File: src/rtl/instr_fetch_unit_pkg.sv
// rtl/instr_fetch_unit_pkg.sv - shared CPU constants for the fetch stage
// Opcodes, branch-select codes, instruction field positions and fetch FSM states.
package instr_fetch_unit_pkg;

  localparam logic [7:0] OP_LOADI = 8'd0;
  localparam logic [7:0] OP_LOAD  = 8'd1;
  localparam logic [7:0] OP_STORE = 8'd2;
  localparam logic [7:0] OP_ADD   = 8'd3;
  localparam logic [7:0] OP_SUB   = 8'd4;
  localparam logic [7:0] OP_AND   = 8'd5;
  localparam logic [7:0] OP_OR    = 8'd6;
  localparam logic [7:0] OP_XOR   = 8'd7;
  localparam logic [7:0] OP_SHL   = 8'd8;
  localparam logic [7:0] OP_MULT  = 8'd9;

  typedef enum logic [1:0] {
    BSEL_SEQ  = 2'b00,
    BSEL_JUMP = 2'b01,
    BSEL_BEQ  = 2'b10,
    BSEL_BNE  = 2'b11
  } bsel_e;

  localparam int OPC_LSB = 24;
  localparam int RD_LSB  = 16;
  localparam int RS1_LSB = 8;
  localparam int RS2_LSB = 0;
  localparam int FIELD_W = 8;

  typedef enum logic {
    FETCH = 1'b0,
    ISSUE = 1'b1
  } fetch_state_e;

endpackage

File: src/rtl/instr_fetch_unit_if.sv
// rtl/instr_fetch_unit_if.sv - instruction memory req/ready fetch interface
// master is the fetch unit, slave is the instruction memory.
interface instr_fetch_unit_if #(
  parameter int PC_WIDTH = 32
);
  logic                req;
  logic [PC_WIDTH-1:0] addr;
  logic                ready;
  logic [31:0]         rdata;

  modport master (output req, addr, input ready, rdata);
  modport slave  (input req, addr, output ready, rdata);
endinterface

File: src/rtl/instr_fetch_unit_next_pc.sv
// rtl/instr_fetch_unit_next_pc.sv - combinational next-PC selection
// Word offsets are shifted before adding, so an aligned pc stays aligned.
module next_pc_calc
  import instr_fetch_unit_pkg::*;
#(
  parameter int PC_WIDTH = 32
) (
  input  logic [PC_WIDTH-1:0] pc,
  input  logic [7:0]          offset,
  input  logic [1:0]          bselect,
  input  logic                alu_zero,
  output logic [PC_WIDTH-1:0] next_pc
);

  logic [PC_WIDTH-1:0] seq;
  logic [PC_WIDTH-1:0] tgt;
  logic [PC_WIDTH-1:0] off_ext;

  assign off_ext = {{(PC_WIDTH-10){offset[7]}}, offset, 2'b00};
  assign seq     = pc + PC_WIDTH'(4);
  assign tgt     = seq + off_ext;

  always_comb begin
    next_pc = seq;
    case (bselect)
      BSEL_JUMP: next_pc = tgt;
      BSEL_BEQ:  next_pc = alu_zero ? tgt : seq;
      BSEL_BNE:  next_pc = alu_zero ? seq : tgt;
      default:   next_pc = seq;
    endcase
  end

endmodule

File: src/rtl/instr_fetch_unit.sv
// rtl/instr_fetch_unit.sv - program counter, instruction fetch and field split
// Holds one instruction in ISSUE until exec_done, then steps the PC and refetches.
module instr_fetch_unit
  import instr_fetch_unit_pkg::*;
#(
  parameter int                  PC_WIDTH = 32,
  parameter logic [PC_WIDTH-1:0] RESET_PC = '0
) (
  input  logic                 CLK,
  input  logic                 RESET_N,
  instr_fetch_unit_if.master   imem,
  output logic                 instr_valid,
  output logic [7:0]           opcode,
  output logic [7:0]           rd_or_offset,
  output logic [7:0]           rs1,
  output logic [7:0]           rs2_or_imm,
  input  logic [1:0]           bselect,
  input  logic                 alu_zero,
  input  logic                 exec_done,
  output logic [PC_WIDTH-1:0]  pc,
  output logic [31:0]          retired_count
);

  fetch_state_e        state;
  fetch_state_e        state_nxt;
  logic                capture;
  logic                retire;
  logic [PC_WIDTH-1:0] next_pc;

  // Gated by RESET_N so no request is seen while reset holds the FSM in FETCH.
  assign imem.req  = (state == FETCH) && RESET_N;
  assign imem.addr = pc;

  next_pc_calc #(.PC_WIDTH(PC_WIDTH)) u_next_pc (
    .pc       (pc),
    .offset   (rd_or_offset),
    .bselect  (bselect),
    .alu_zero (alu_zero),
    .next_pc  (next_pc)
  );

  always_comb begin
    state_nxt = state;
    capture   = 1'b0;
    retire    = 1'b0;
    case (state)
      FETCH: begin
        if (imem.ready) begin
          capture   = 1'b1;
          state_nxt = ISSUE;
        end
      end
      ISSUE: begin
        if (exec_done) begin
          retire    = 1'b1;
          state_nxt = FETCH;
        end
      end
      default: state_nxt = FETCH;
    endcase
  end

  always_ff @(posedge CLK or negedge RESET_N) begin
    if (!RESET_N) begin
      state         <= FETCH;
      pc            <= RESET_PC;
      retired_count <= '0;
      instr_valid   <= 1'b0;
      opcode        <= '0;
      rd_or_offset  <= '0;
      rs1           <= '0;
      rs2_or_imm    <= '0;
    end else begin
      state <= state_nxt;
      if (capture) begin
        opcode       <= imem.rdata[OPC_LSB +: FIELD_W];
        rd_or_offset <= imem.rdata[RD_LSB  +: FIELD_W];
        rs1          <= imem.rdata[RS1_LSB +: FIELD_W];
        rs2_or_imm   <= imem.rdata[RS2_LSB +: FIELD_W];
        instr_valid  <= 1'b1;
      end
      if (retire) begin
        pc            <= next_pc;
        retired_count <= retired_count + 32'd1;
        instr_valid   <= 1'b0;
      end
    end
  end

endmodule

File: src/flat_wrapper.sv
// flat-port wrapper written by rule: the top's interface ports become plain ports
module instr_fetch_unit_flat import instr_fetch_unit_pkg::*;
#(
  parameter int                  PC_WIDTH = 32,
  parameter logic [PC_WIDTH-1:0] RESET_PC = '0
)
  (CLK, RESET_N, instr_valid, opcode, rd_or_offset, rs1, rs2_or_imm, bselect, alu_zero, exec_done, pc, retired_count, imem_req, imem_addr, imem_ready, imem_rdata);
  instr_fetch_unit_if #(.PC_WIDTH(PC_WIDTH)) imem_i ();
  input  logic CLK;
  input  logic RESET_N;
  output logic instr_valid;
  output logic [7:0] opcode;
  output logic [7:0] rd_or_offset;
  output logic [7:0] rs1;
  output logic [7:0] rs2_or_imm;
  input  logic [1:0] bselect;
  input  logic alu_zero;
  input  logic exec_done;
  output logic [PC_WIDTH-1:0] pc;
  output logic [31:0] retired_count;
  output wire logic [$bits(imem_i.req)-1:0] imem_req;
  output wire logic [$bits(imem_i.addr)-1:0] imem_addr;
  input wire logic [$bits(imem_i.ready)-1:0] imem_ready;
  input wire logic [$bits(imem_i.rdata)-1:0] imem_rdata;
  assign imem_req = imem_i.req;
  assign imem_addr = imem_i.addr;
  assign imem_i.ready = imem_ready;
  assign imem_i.rdata = imem_rdata;
  instr_fetch_unit #(.PC_WIDTH(PC_WIDTH), .RESET_PC(RESET_PC)) u_core (.CLK(CLK), .RESET_N(RESET_N), .imem(imem_i), .instr_valid(instr_valid), .opcode(opcode), .rd_or_offset(rd_or_offset), .rs1(rs1), .rs2_or_imm(rs2_or_imm), .bselect(bselect), .alu_zero(alu_zero), .exec_done(exec_done), .pc(pc), .retired_count(retired_count));
endmodule
File: config.mk
export PLATFORM = asap7
export DESIGN_NAME = instr_fetch_unit_flat
export DESIGN_NICKNAME = d
export VERILOG_FILES = /design/src/rtl/instr_fetch_unit_pkg.sv /design/src/rtl/instr_fetch_unit_if.sv /design/src/rtl/instr_fetch_unit_next_pc.sv /design/src/rtl/instr_fetch_unit.sv /design/src/flat_wrapper.sv
export SDC_FILE = /design/constraint.sdc
export NUM_CORES = 1
export LEC_CHECK = 0
export BUFFER_PORTS_ARGS = -buffer_cell BUFx3_ASAP7_75t_R
export CAP_MARGIN = 30
export CORE_MARGIN = 3
export CORE_UTILIZATION = 31
export CORNER = BC
export CTS_CLUSTER_SIZE = 28
export DETAILED_ROUTE_END_ITERATION = 10
export PLACE_DENSITY_LB_ADDON = 0.25
export SYNTH_ARGS = -nofsm -noshare
export SYNTH_HDL_FRONTEND = slang
export SYNTH_SLANG_ARGS = --single-unit
File: constraint.sdc
# times in ps, capacitances in fF
create_clock -name CLK -period 565 [get_ports CLK]
set_input_delay 113 -clock CLK [delete_from_list [all_inputs] [get_ports CLK]]
set_output_delay 113 -clock CLK [all_outputs]
set_load 2 [all_outputs]
==> results of run 1 <==
[how the worst max path moves through the flow]
| stage | depth (start not counted) | start | to |
|---|---|---|---|
| after floorplan | 14 | u_core.imem.addr[2]$_DFFE_PN0P_ | u_core.imem.addr[21]$_DFFE_PN0P_ |
| after global placement | 11 | u_core.imem.addr[7]$_DFFE_PN0P_ | u_core.imem.addr[31]$_DFFE_PN0P_ |
| after detailed placement | 11 | u_core.imem.addr[7]$_DFFE_PN0P_ | u_core.imem.addr[31]$_DFFE_PN0P_ |
| after CTS | 11 | u_core.imem.addr[7]$_DFFE_PN0P_ | u_core.imem.addr[31]$_DFFE_PN0P_ |
| after global routing | 11 | u_core.imem.addr[7]$_DFFE_PN0P_ | u_core.imem.addr[31]$_DFFE_PN0P_ |
| final | 11 | u_core.imem.addr[7]$_DFFE_PN0P_ | u_core.imem.addr[31]$_DFFE_PN0P_ |
[worst max-delay path, stage by stage (launching register included)]
cell and delay [ps]:
DFFASRHQNx1_ASAP7_75t_R 79, OR2x2_ASAP7_75t_R 44, OR3x1_ASAP7_75t_R 28, BUFx3_ASAP7_75t_R 26
OR3x1_ASAP7_75t_R 46, OR5x1_ASAP7_75t_R 46, OR2x2_ASAP7_75t_R 26, XNOR2x1_ASAP7_75t_R 19
OR5x1_ASAP7_75t_R 30, OR3x1_ASAP7_75t_R 24, OA211x2_ASAP7_75t_R 24, AOI211x1_ASAP7_75t_R 10
[per-stage QoR]
| step | worst slack (ps) | power (W) | hold slack [ps] |
|---|---|---|---|
| 2_1_floorplan | 186.7 | 0.001402 | 37.10 |
| 3_3_place_gp | 148.9 | 0.001625 | 38.38 |
| 3_5_place_dp | 145.4 | 0.001628 | 38.65 |
| 4_1_cts | 141.9 | 0.001794 | 38.85 |
| 5_1_grt | 124.0 | 0.001859 | 40.14 |
| 6_report | 136.0 | 0.001779 | 38.82 |
[layout make-up]
class | count | area (sq um) | share of cell area (%)
multi-input cells | 654 | 73.22 | 51.84
flip-flops and latches | 96 | 36.39 | 25.76
repair buffers | 174 | 15.86 | 11.23
inverters | 107 | 4.680 | 3.313
tie cells | 100 | 4.374 | 3.097
well taps | 144 | 4.199 | 2.973
clock inverters | 7 | 1.604 | 1.135
clock buffers | 9 | 0.9185 | 0.6503
[flip-flops by register name (all words and copies together) (netlist names)]
name	count
u_core.rs2_or_imm	8
u_core.state	1
u_core.retired_count	32
u_core.instr_valid	1
u_core.rs1	8
u_core.imem.addr	30
u_core.opcode	8
u_core.rd_or_offset	8
[cells by family after synthesis]
logic type,count (synthesis),synth area share (%)
AND/OR/NAND/NOR,328,25.67
XOR/XNOR,73,9.662
adder cells (fa/ha/maj),4,0.5521
flip-flops,96,29.96
other,2,0.07201
AO/OA/AOI/OAI,249,24.39
buffers and inverters,202,9.698
[cell usage in the layout, fill, tap and decap left out, drive strengths merged, types with 18 or more instances in the layout]
cell	count
OR3	49
OA21	40
AO21	94
XNOR2	69
OR2	26
AND2	41
INV	110
NOR2	36
OAI21	18
OR4	39
BUF	183
NAND2	39
AND3	56
DFFASRHQN	96
OA211	19
TIEHI	96
[power groups by stage]
stage / logic [W] / registers, W / clock network (W)
after global routing: 0.00124 / 0.000438 / 0.000178
after CTS: 0.00120 / 0.000429 / 0.000169
final: 0.00118 / 0.000429 / 0.000165
after detailed placement: 0.00119 / 0.000436 / 0
after floorplan: 0.00103 / 0.000367 / 0
after global placement: 0.00119 / 0.000436 / 0
[metal layers]
metal / vias to the layer above / wire (microns)
M7: - / 0
M6: 0 / 0
M5: 0 / 102
M4: 83 / 494
M3: 531 / 1523
M2: 5338 / 1291
M1: 3548 / -
==> flow_results.org, run 1 <==
** Clock tree
- Count of cells resized by post-cts repair :: 0
- Clk slew on worst S/H paths :: 27 ps
- CTS Root Cell :: BUFx4_ASAP7_75t_R
- TritonCTS created 9 clock buffers.
- Clock tree sinks :: 96
- H-tree Lvls :: 3
- For the worst-skew pair, the clock arrives at the later sink with an insertion delay of 54 ps.
- After clock tree synthesis, the flow added hold-fix buffers numbering 0.
- Counting along the longest clock path gives a buffer depth of 2.
- TritonCTS built the clock tree.
- Post-CTS setup buffer count :: 0

** Setup path
- Data arrival at the endpoint of the critical path :: 469 ps
- The setup path with the least slack is of type flip-flop to flip-flop.
- Start of the worst register-to-register path :: u_core.imem.addr[7]$_DFFE_PN0P_
- Largest fanout of any net on the critical path :: 21
- STA puts the critical path data required time at 605 ps.
- The worst setup path is launched from a flip-flop.
- Register-to-register path setup slack :: 136 ps
- For the worst flop-to-flop path, the logic depth is 11.
- The endpoint identified for the worst register-to-register timing path is u_core.imem.addr[31]$_DFFE_PN0P_.
- Endpoint class of the critical path :: flip-flop

** STA
- Worst-case clock skew :: 4.745 ps
- For the finished layout, the period the worst path requires is 429.0 ps.
- Headroom to the max-slew limit came out at 65.22%.
- The count of final max-slew check failures came to 0.
- Slew of the pin with the lowest slew margin :: 111.3 ps
- Crit share post-route :: 75.93%
- Setup repair after global routing left no endpoint under its margin.
- Final Setup Violations :: 0
- Static timing analysis puts the maximum clock frequency at 2331 MHz.
- The number of hold violations in the final report was 0.
- In the final timing run, aggregate negative setup slack is 0 ps.

** Logic synthesis
- Unique masters post-synth :: 41
- Each instance of the synthesized netlist takes up on average 0.1273 sq um.
- Counting flops with an async set or reset pin after synthesis yields a share of 100.0%.
- Summing the sequential cell areas from Yosys gives 29.96% of the chip area.
- The synthesized design spends more area on one cell type than any other, namely DFFASRHQNx1_ASAP7_75t_R.
- Area share of the largest cell type after synthesis :: 29.96%
- Post-synthesis instance area :: 121.5 sq um
- After technology mapping, the gate count stands at 954.
- Most frequent cells after synthesis :: 107 x INVx1_ASAP7_75t_R, 96 x DFFASRHQNx1_ASAP7_75t_R, 94 x AO21x1_ASAP7_75t_R
- Most used flip-flop cell after synthesis :: DFFASRHQNx1_ASAP7_75t_R
- For this run, the number of Yosys warnings is 1.
- Leading cell types by total area after synthesis :: DFFASRHQNx1_ASAP7_75t_R 30%, XNOR2x2_ASAP7_75t_R 8.8%, AO21x1_ASAP7_75t_R 6.8%, BUFx2_ASAP7_75t_R 5.2%, AND3x1_ASAP7_75t_R 4.0%
- Dominant cell by count in the synthesized netlist :: INVx1_ASAP7_75t_R
- Counting flops and latches in the post-synthesis netlist gives 96.

** Detailed routing
- Routed wire length per instance :: 2.642 microns
- Vias per inst :: 7.359
- In the routed design, unresolved DRC markers number 0.
- For this block, the initial DRC count from the detailed router was 214.
- The pre-antenna-repair detailed-routing pass consisted of 4 iterations.
- Count of antenna-violating nets left after detailed routing :: 0
- Vias :: 9500
- Detailed Route WL :: 3411 microns

** Placement
- Number of port buffers :: 164
- Weighted congestion reported at the end of routability-driven placement :: 0.5385
- Once placement finished, the instance area stood at 138.1 sq um.
- Half-perimeter wire length after placement :: 2639 microns
- Cell count after placement :: 1273

** Power and ir drop
- Net switching is 45.85% of the power.
- The clock network burns 9.3% of the power.
- Cell leakage power :: 81.04 nW
- In this run the power spent charging and discharging nets is 0.0008156 W.
- Internal cell power :: 0.0009632 W
- Proportion of power drawn by flip-flops and latches :: 24.1%
- Share of total power in combinational logic :: 66.6%
- In this run the power density over the cells is 12590 nW/um^2.
- IR analysis of the VDD net gives a maximum drop of 0.002783 V.

** GRT
- GRT Util Overall :: 5.992%
- M3 track utilization from global routing :: 11.15%
- GR M2 Demand/Resource :: 12.76%
- After global routing the overflow that remains totals 0.
- Global-route wire length before repair :: 5077 microns
- Number of global-route vias before repair :: 8489
- After global routing, the most crowded layer is M2.
- In the global route stage, M4 resource usage came out at 4.179%.
- Entering global routing, the biggest net connects 69 pins.

** Floorplan
- The floorplan has 72 rows.
- In this run the standard cell core region covers 384.2 sq um.
- 169 I/O pins were placed.
- Height of the die :: 25.80 microns
- Overall die area :: 665.4 sq um
- Once the floorplan was initialized, standard cells occupied 31.62% of the core.
- From left edge to right edge, the die measures 25.80 microns.

** Final layout
- Layout Cells excl Fill :: 1291
- Cells fill 36.76% of the core in the end.
- Number of nets in the final layout :: 1183
- The number of antenna diodes in the final layout is 0.
- Summed area of non-filler cells in the final layout :: 141.3 sq um
- From synthesis to final layout, the design area changed by 16.27%.
- The filler cells instantiated in the layout total 1937.
- Share of layout cells above drive strength 1 :: 36.36%

** Min path
- HP Start :: u_core.instr_valid$_DFFE_PN0P_
- Hold Path Depth :: 1
- The path with the worst hold slack has its endpoint at u_core.instr_valid$_DFFE_PN0P_.
- Worst hold-check path type :: flip-flop to flip-flop

** Job
- Across the run, the number of max-cap violations was 0.

** Run status
- The run finished with clean final reports.
(Power assumes the default switching activity.)
==> run 2: changes to the inputs <==
clock period = 352 ps   (was 565 ps; I/O delays follow)
==> run 2 against run 1 <==
Against the previous run:
- the flow now finishes with violations (negative setup slack)
- worst setup slack worse by 150 ps
- final cell count is 8.4% higher
- global-route usage grew 0.15 points
- fmax rose by 17%
- core utilization up 2.6 points
- hold slack got worse by 21 ps
- register-to-register slack got worse by 150 ps
- flip-flop and latch count did not move
- final area increased by 7.2%
- clock power rose by 54%
- largest power group unchanged
- sequential power increased by 37%
- critical path type unchanged
==> flow_results.org, run 2 (same netlist as run 1, synthesis figures left out) <==
** Detailed routing
- The total vias in the final route is 9859 (was 9500).
- Vias per inst :: 7.042 (was 7.359)
- The iteration count of the initial detailed-routing pass came to 4 (unchanged).
- The detail-routed net length per standard cell is 2.497 microns (was 2.642 microns).
- Number of DRC violations after detailed-routing iteration 0 :: 245 (was 214)
- Detailed Route WL :: 3496 microns (was 3411 microns)
- Number of remaining DRC errors :: 0 (unchanged)
- Count of antenna-violating nets left after detailed routing :: 0 (unchanged)

** STA
- The worst setup margin was -13.50 ps (was 136.0 ps).
- The number of hold violations in the final report is 0 (unchanged).
- Clock period minus final worst setup slack :: 365.5 ps (was 429.0 ps)
- Slew of the pin with the lowest slew margin :: 152.5 ps (was 111.3 ps)
- Worst hold slack :: 17.43 ps (was 38.82 ps)
- Final Setup Violations :: 9 (was 0)
- Final number of max-transition violations :: 0 (unchanged)
- Setup repair after global routing missed its margin :: true (was false)
- The final setup skew came to 5.377 ps (was 4.745 ps).
- Rel. slew slack :: 52.34% (was 65.22%)
- The final critical-path share of the clock period came to 103.8% (was 75.93%).
- Fmax :: 2736 MHz (was 2331 MHz)

** Run status
- Result of the run: complete, but fails checks (was completed).
- The checks that failed: negative setup slack.

** GRT
- The global routing usage summed across all routing layers came to 6.142% (was 5.992%).
- The largest net degree at the start of global routing came to 82 (was 69).
- The number of global-route vias before repair came to 8889 (was 8489).
- Global-route wire length before repair :: 5210 microns (was 5077 microns)
- Total congestion overflow after global routing :: 0 (unchanged)

** Floorplan
- The initial standard-cell utilization of the core was 31.62% (unchanged).
- The area of the core is 384.2 sq um (unchanged).
- Width of the die :: 25.80 microns (unchanged)
- The row count came to 72 (unchanged).
- Height of the die :: 25.80 microns (unchanged)
- The area of the die was 665.4 sq um (unchanged).
- The number of primary I/O pins came to 169 (unchanged).

** Final layout
- Layout overhead on the synthesized area :: 24.64% (was 16.27%)
- Share of layout cells above drive strength 1 :: 42.91% (was 36.36%)
- Most frequent cells in the layout: 273 x BUFx3_ASAP7_75t_R, 107 x INVx1_ASAP7_75t_R, 96 x DFFASRHQNx1_ASAP7_75t_R, 96 x TIEHIx1_ASAP7_75t_R, 89 x AO21x1_ASAP7_75t_R (was 171 x BUFx3_ASAP7_75t_R, 107 x INVx1_ASAP7_75t_R, 96 x DFFASRHQNx1_ASAP7_75t_R, 96 x TIEHIx1_ASAP7_75t_R, 94 x AO21x1_ASAP7_75t_R).
- The number of antenna diodes is 0 (unchanged).
- The register ranked first by flip-flop count is u_core.retired_count (unchanged).
- Fillers :: 1951 (was 1937)
- Commonest non-fill, non-tap cell in the layout :: BUFx3_ASAP7_75t_R (unchanged)
- The number of flip-flops under the largest register name came to 32 (unchanged).
- Number of nets in the final layout :: 1292 (was 1183)

** Power and ir drop
- Max IR drop VDD :: 0.004516 V (was 0.002783 V)
- The leakage power figure was 92.28 nW (was 81.04 nW).
- Power per standard cell area :: 20580 nW/um^2 (was 12590 nW/um^2)

** Setup path
- The highest net fanout along the worst path is 5 (was 21).
- The endpoint class of the critical path is a flip-flop (unchanged).
- The critical path launch point type is a flip-flop (unchanged).
- The worst endpoint data arrival time came to 406 ps (was 469 ps).
- Kind of critical path :: flip-flop to flip-flop (unchanged)
- The data required time at the worst endpoint came to 393 ps (was 605 ps).

** Clock tree
- The largest buffer count on any clock path was 2 (unchanged).
- The hold buffer count at CTS came to 0 (unchanged).
- The clock-pin slew on the worst setup and hold paths was 25 ps (was 27 ps).
- The number of sinks handled by clock tree synthesis came to 96 (unchanged).
- The root cell of the clock tree is BUFx4_ASAP7_75t_R (unchanged).
- The total CTS buffers was 9 (unchanged).
- The CTS H-tree depth is 3 (unchanged).
- Clock latency of the later-clocked register in the worst-skew pair :: 53 ps (was 54 ps)
- The TritonCTS clock tree is done (unchanged).

** Min path
- The class of the tightest hold or removal check was input port to asynchronous set/reset pin (was flip-flop to flip-flop).

** Job
- Count of maximum capacitance violations :: 0 (unchanged)

** Placement
- Setup slack at placement :: -13.28 ps (was 145.4 ps)
- The weighted congestion at the end of routability-driven global placement was 0.5587 (was 0.5385).
- Number of port buffers :: 164 (unchanged)
- Half-perimeter wire length after placement :: 2752 microns (was 2639 microns)
run 2: power by group:
| part | switching (W) | total (W) | internal [W] |
|---|---|---|---|
| combinational | 0.00109 | 0.00227 | 0.00118 |
| sequential | 0.0000910 | 0.000589 | 0.000498 |
| clock | 0.000172 | 0.000254 | 0.0000824 |
run 2: path summary, 6_finish.rpt:
path | cells past startpoint | slack [ps] | to | from
max | 13 | -14 | u_core.imem.addr[21]$_DFFE_PN0P_ | u_core.imem.addr[2]$_DFFE_PN0P_
min | 1 | 17 | u_core.imem.addr[19]$_DFFE_PN0P_ | RESET_N
max reg2reg | 13 | -14 | u_core.imem.addr[21]$_DFFE_PN0P_ | u_core.imem.addr[2]$_DFFE_PN0P_
min reg2reg | 1 | 39 | u_core.instr_valid$_DFFE_PN0P_ | u_core.instr_valid$_DFFE_PN0P_
max in group asynchronous | 2 | 256 | u_core.opcode[5]$_DFFE_PN0P_ | RESET_N
min in group CLK | 2 | 28 | u_core.rs2_or_imm[2]$_DFFE_PN0P_ | imem_rdata[2]
run 2: timing repair:
action	4_1_cts	5_1_grt
hold endpoints to repair	0	0
gates resized for setup	7	13
setup buffers	4	14
gates cloned	0	0
setup endpoints to repair	13	19
pin swaps	13	19
run 2: cell type report:
type / instances / area, sq um / share of cell area, %
Multi-Input combinational cell: 654 / 73.79 / 48.73
Sequential cell: 96 / 36.39 / 24.03
Timing Repair Buffer: 283 / 25.46 / 16.81
Inverter: 107 / 4.680 / 3.091
Tie cell: 100 / 4.374 / 2.889
Tap cell: 144 / 4.199 / 2.773
Clock inverter: 6 / 1.531 / 1.011
Clock buffer: 10 / 0.9914 / 0.6548
run 2: layer usage:
| metal | wire [microns] | vias up | GRT usage, % |
|---|---|---|---|
| M4 | 508 | 92 | 4.185 |
| M1 | - | 3766 | - |
| M3 | 1606 | 556 | 11.61 |
| M5 | 111 | 0 | 1.401 |
| M2 | 1269 | 5445 | 12.86 |
| M7 | 0 | - | 0 |
| M6 | 0 | 0 | 0 |
run 2: critical path: stages, from the launching register on:
cell                     delay (ps)
DFFASRHQNx1_ASAP7_75t_R          55
XOR2x2_ASAP7_75t_R               28
FAx1_ASAP7_75t_R                 25
INVx1_ASAP7_75t_R                15
FAx1_ASAP7_75t_R                 27
AO211x2_ASAP7_75t_R              24
AO32x1_ASAP7_75t_R               24
AO211x2_ASAP7_75t_R              27
AO21x2_ASAP7_75t_R               19
OAI22x1_ASAP7_75t_R              10
OA21x2_ASAP7_75t_R               22
OR5x1_ASAP7_75t_R                30
OA211x2_ASAP7_75t_R              27
XNOR2x2_ASAP7_75t_R              21
run 2: through the flow:
step	cell area, sq um	cells	setup TNS (ps)	util (%)	power (W)
final	151.4	1400	-82.42	39.41	0.003116
after global routing	151.4	1400	-207.5	39.41	0.003252
after CTS	149.7	1386	-91.86	38.95	0.003100
after detailed placement	146.4	1366	-44.92	38.11	0.002823
after global placement	146.4	1366	-18.64	38.11	0.002822
after floorplan	125.9	1052	-29.67	-	0.002254
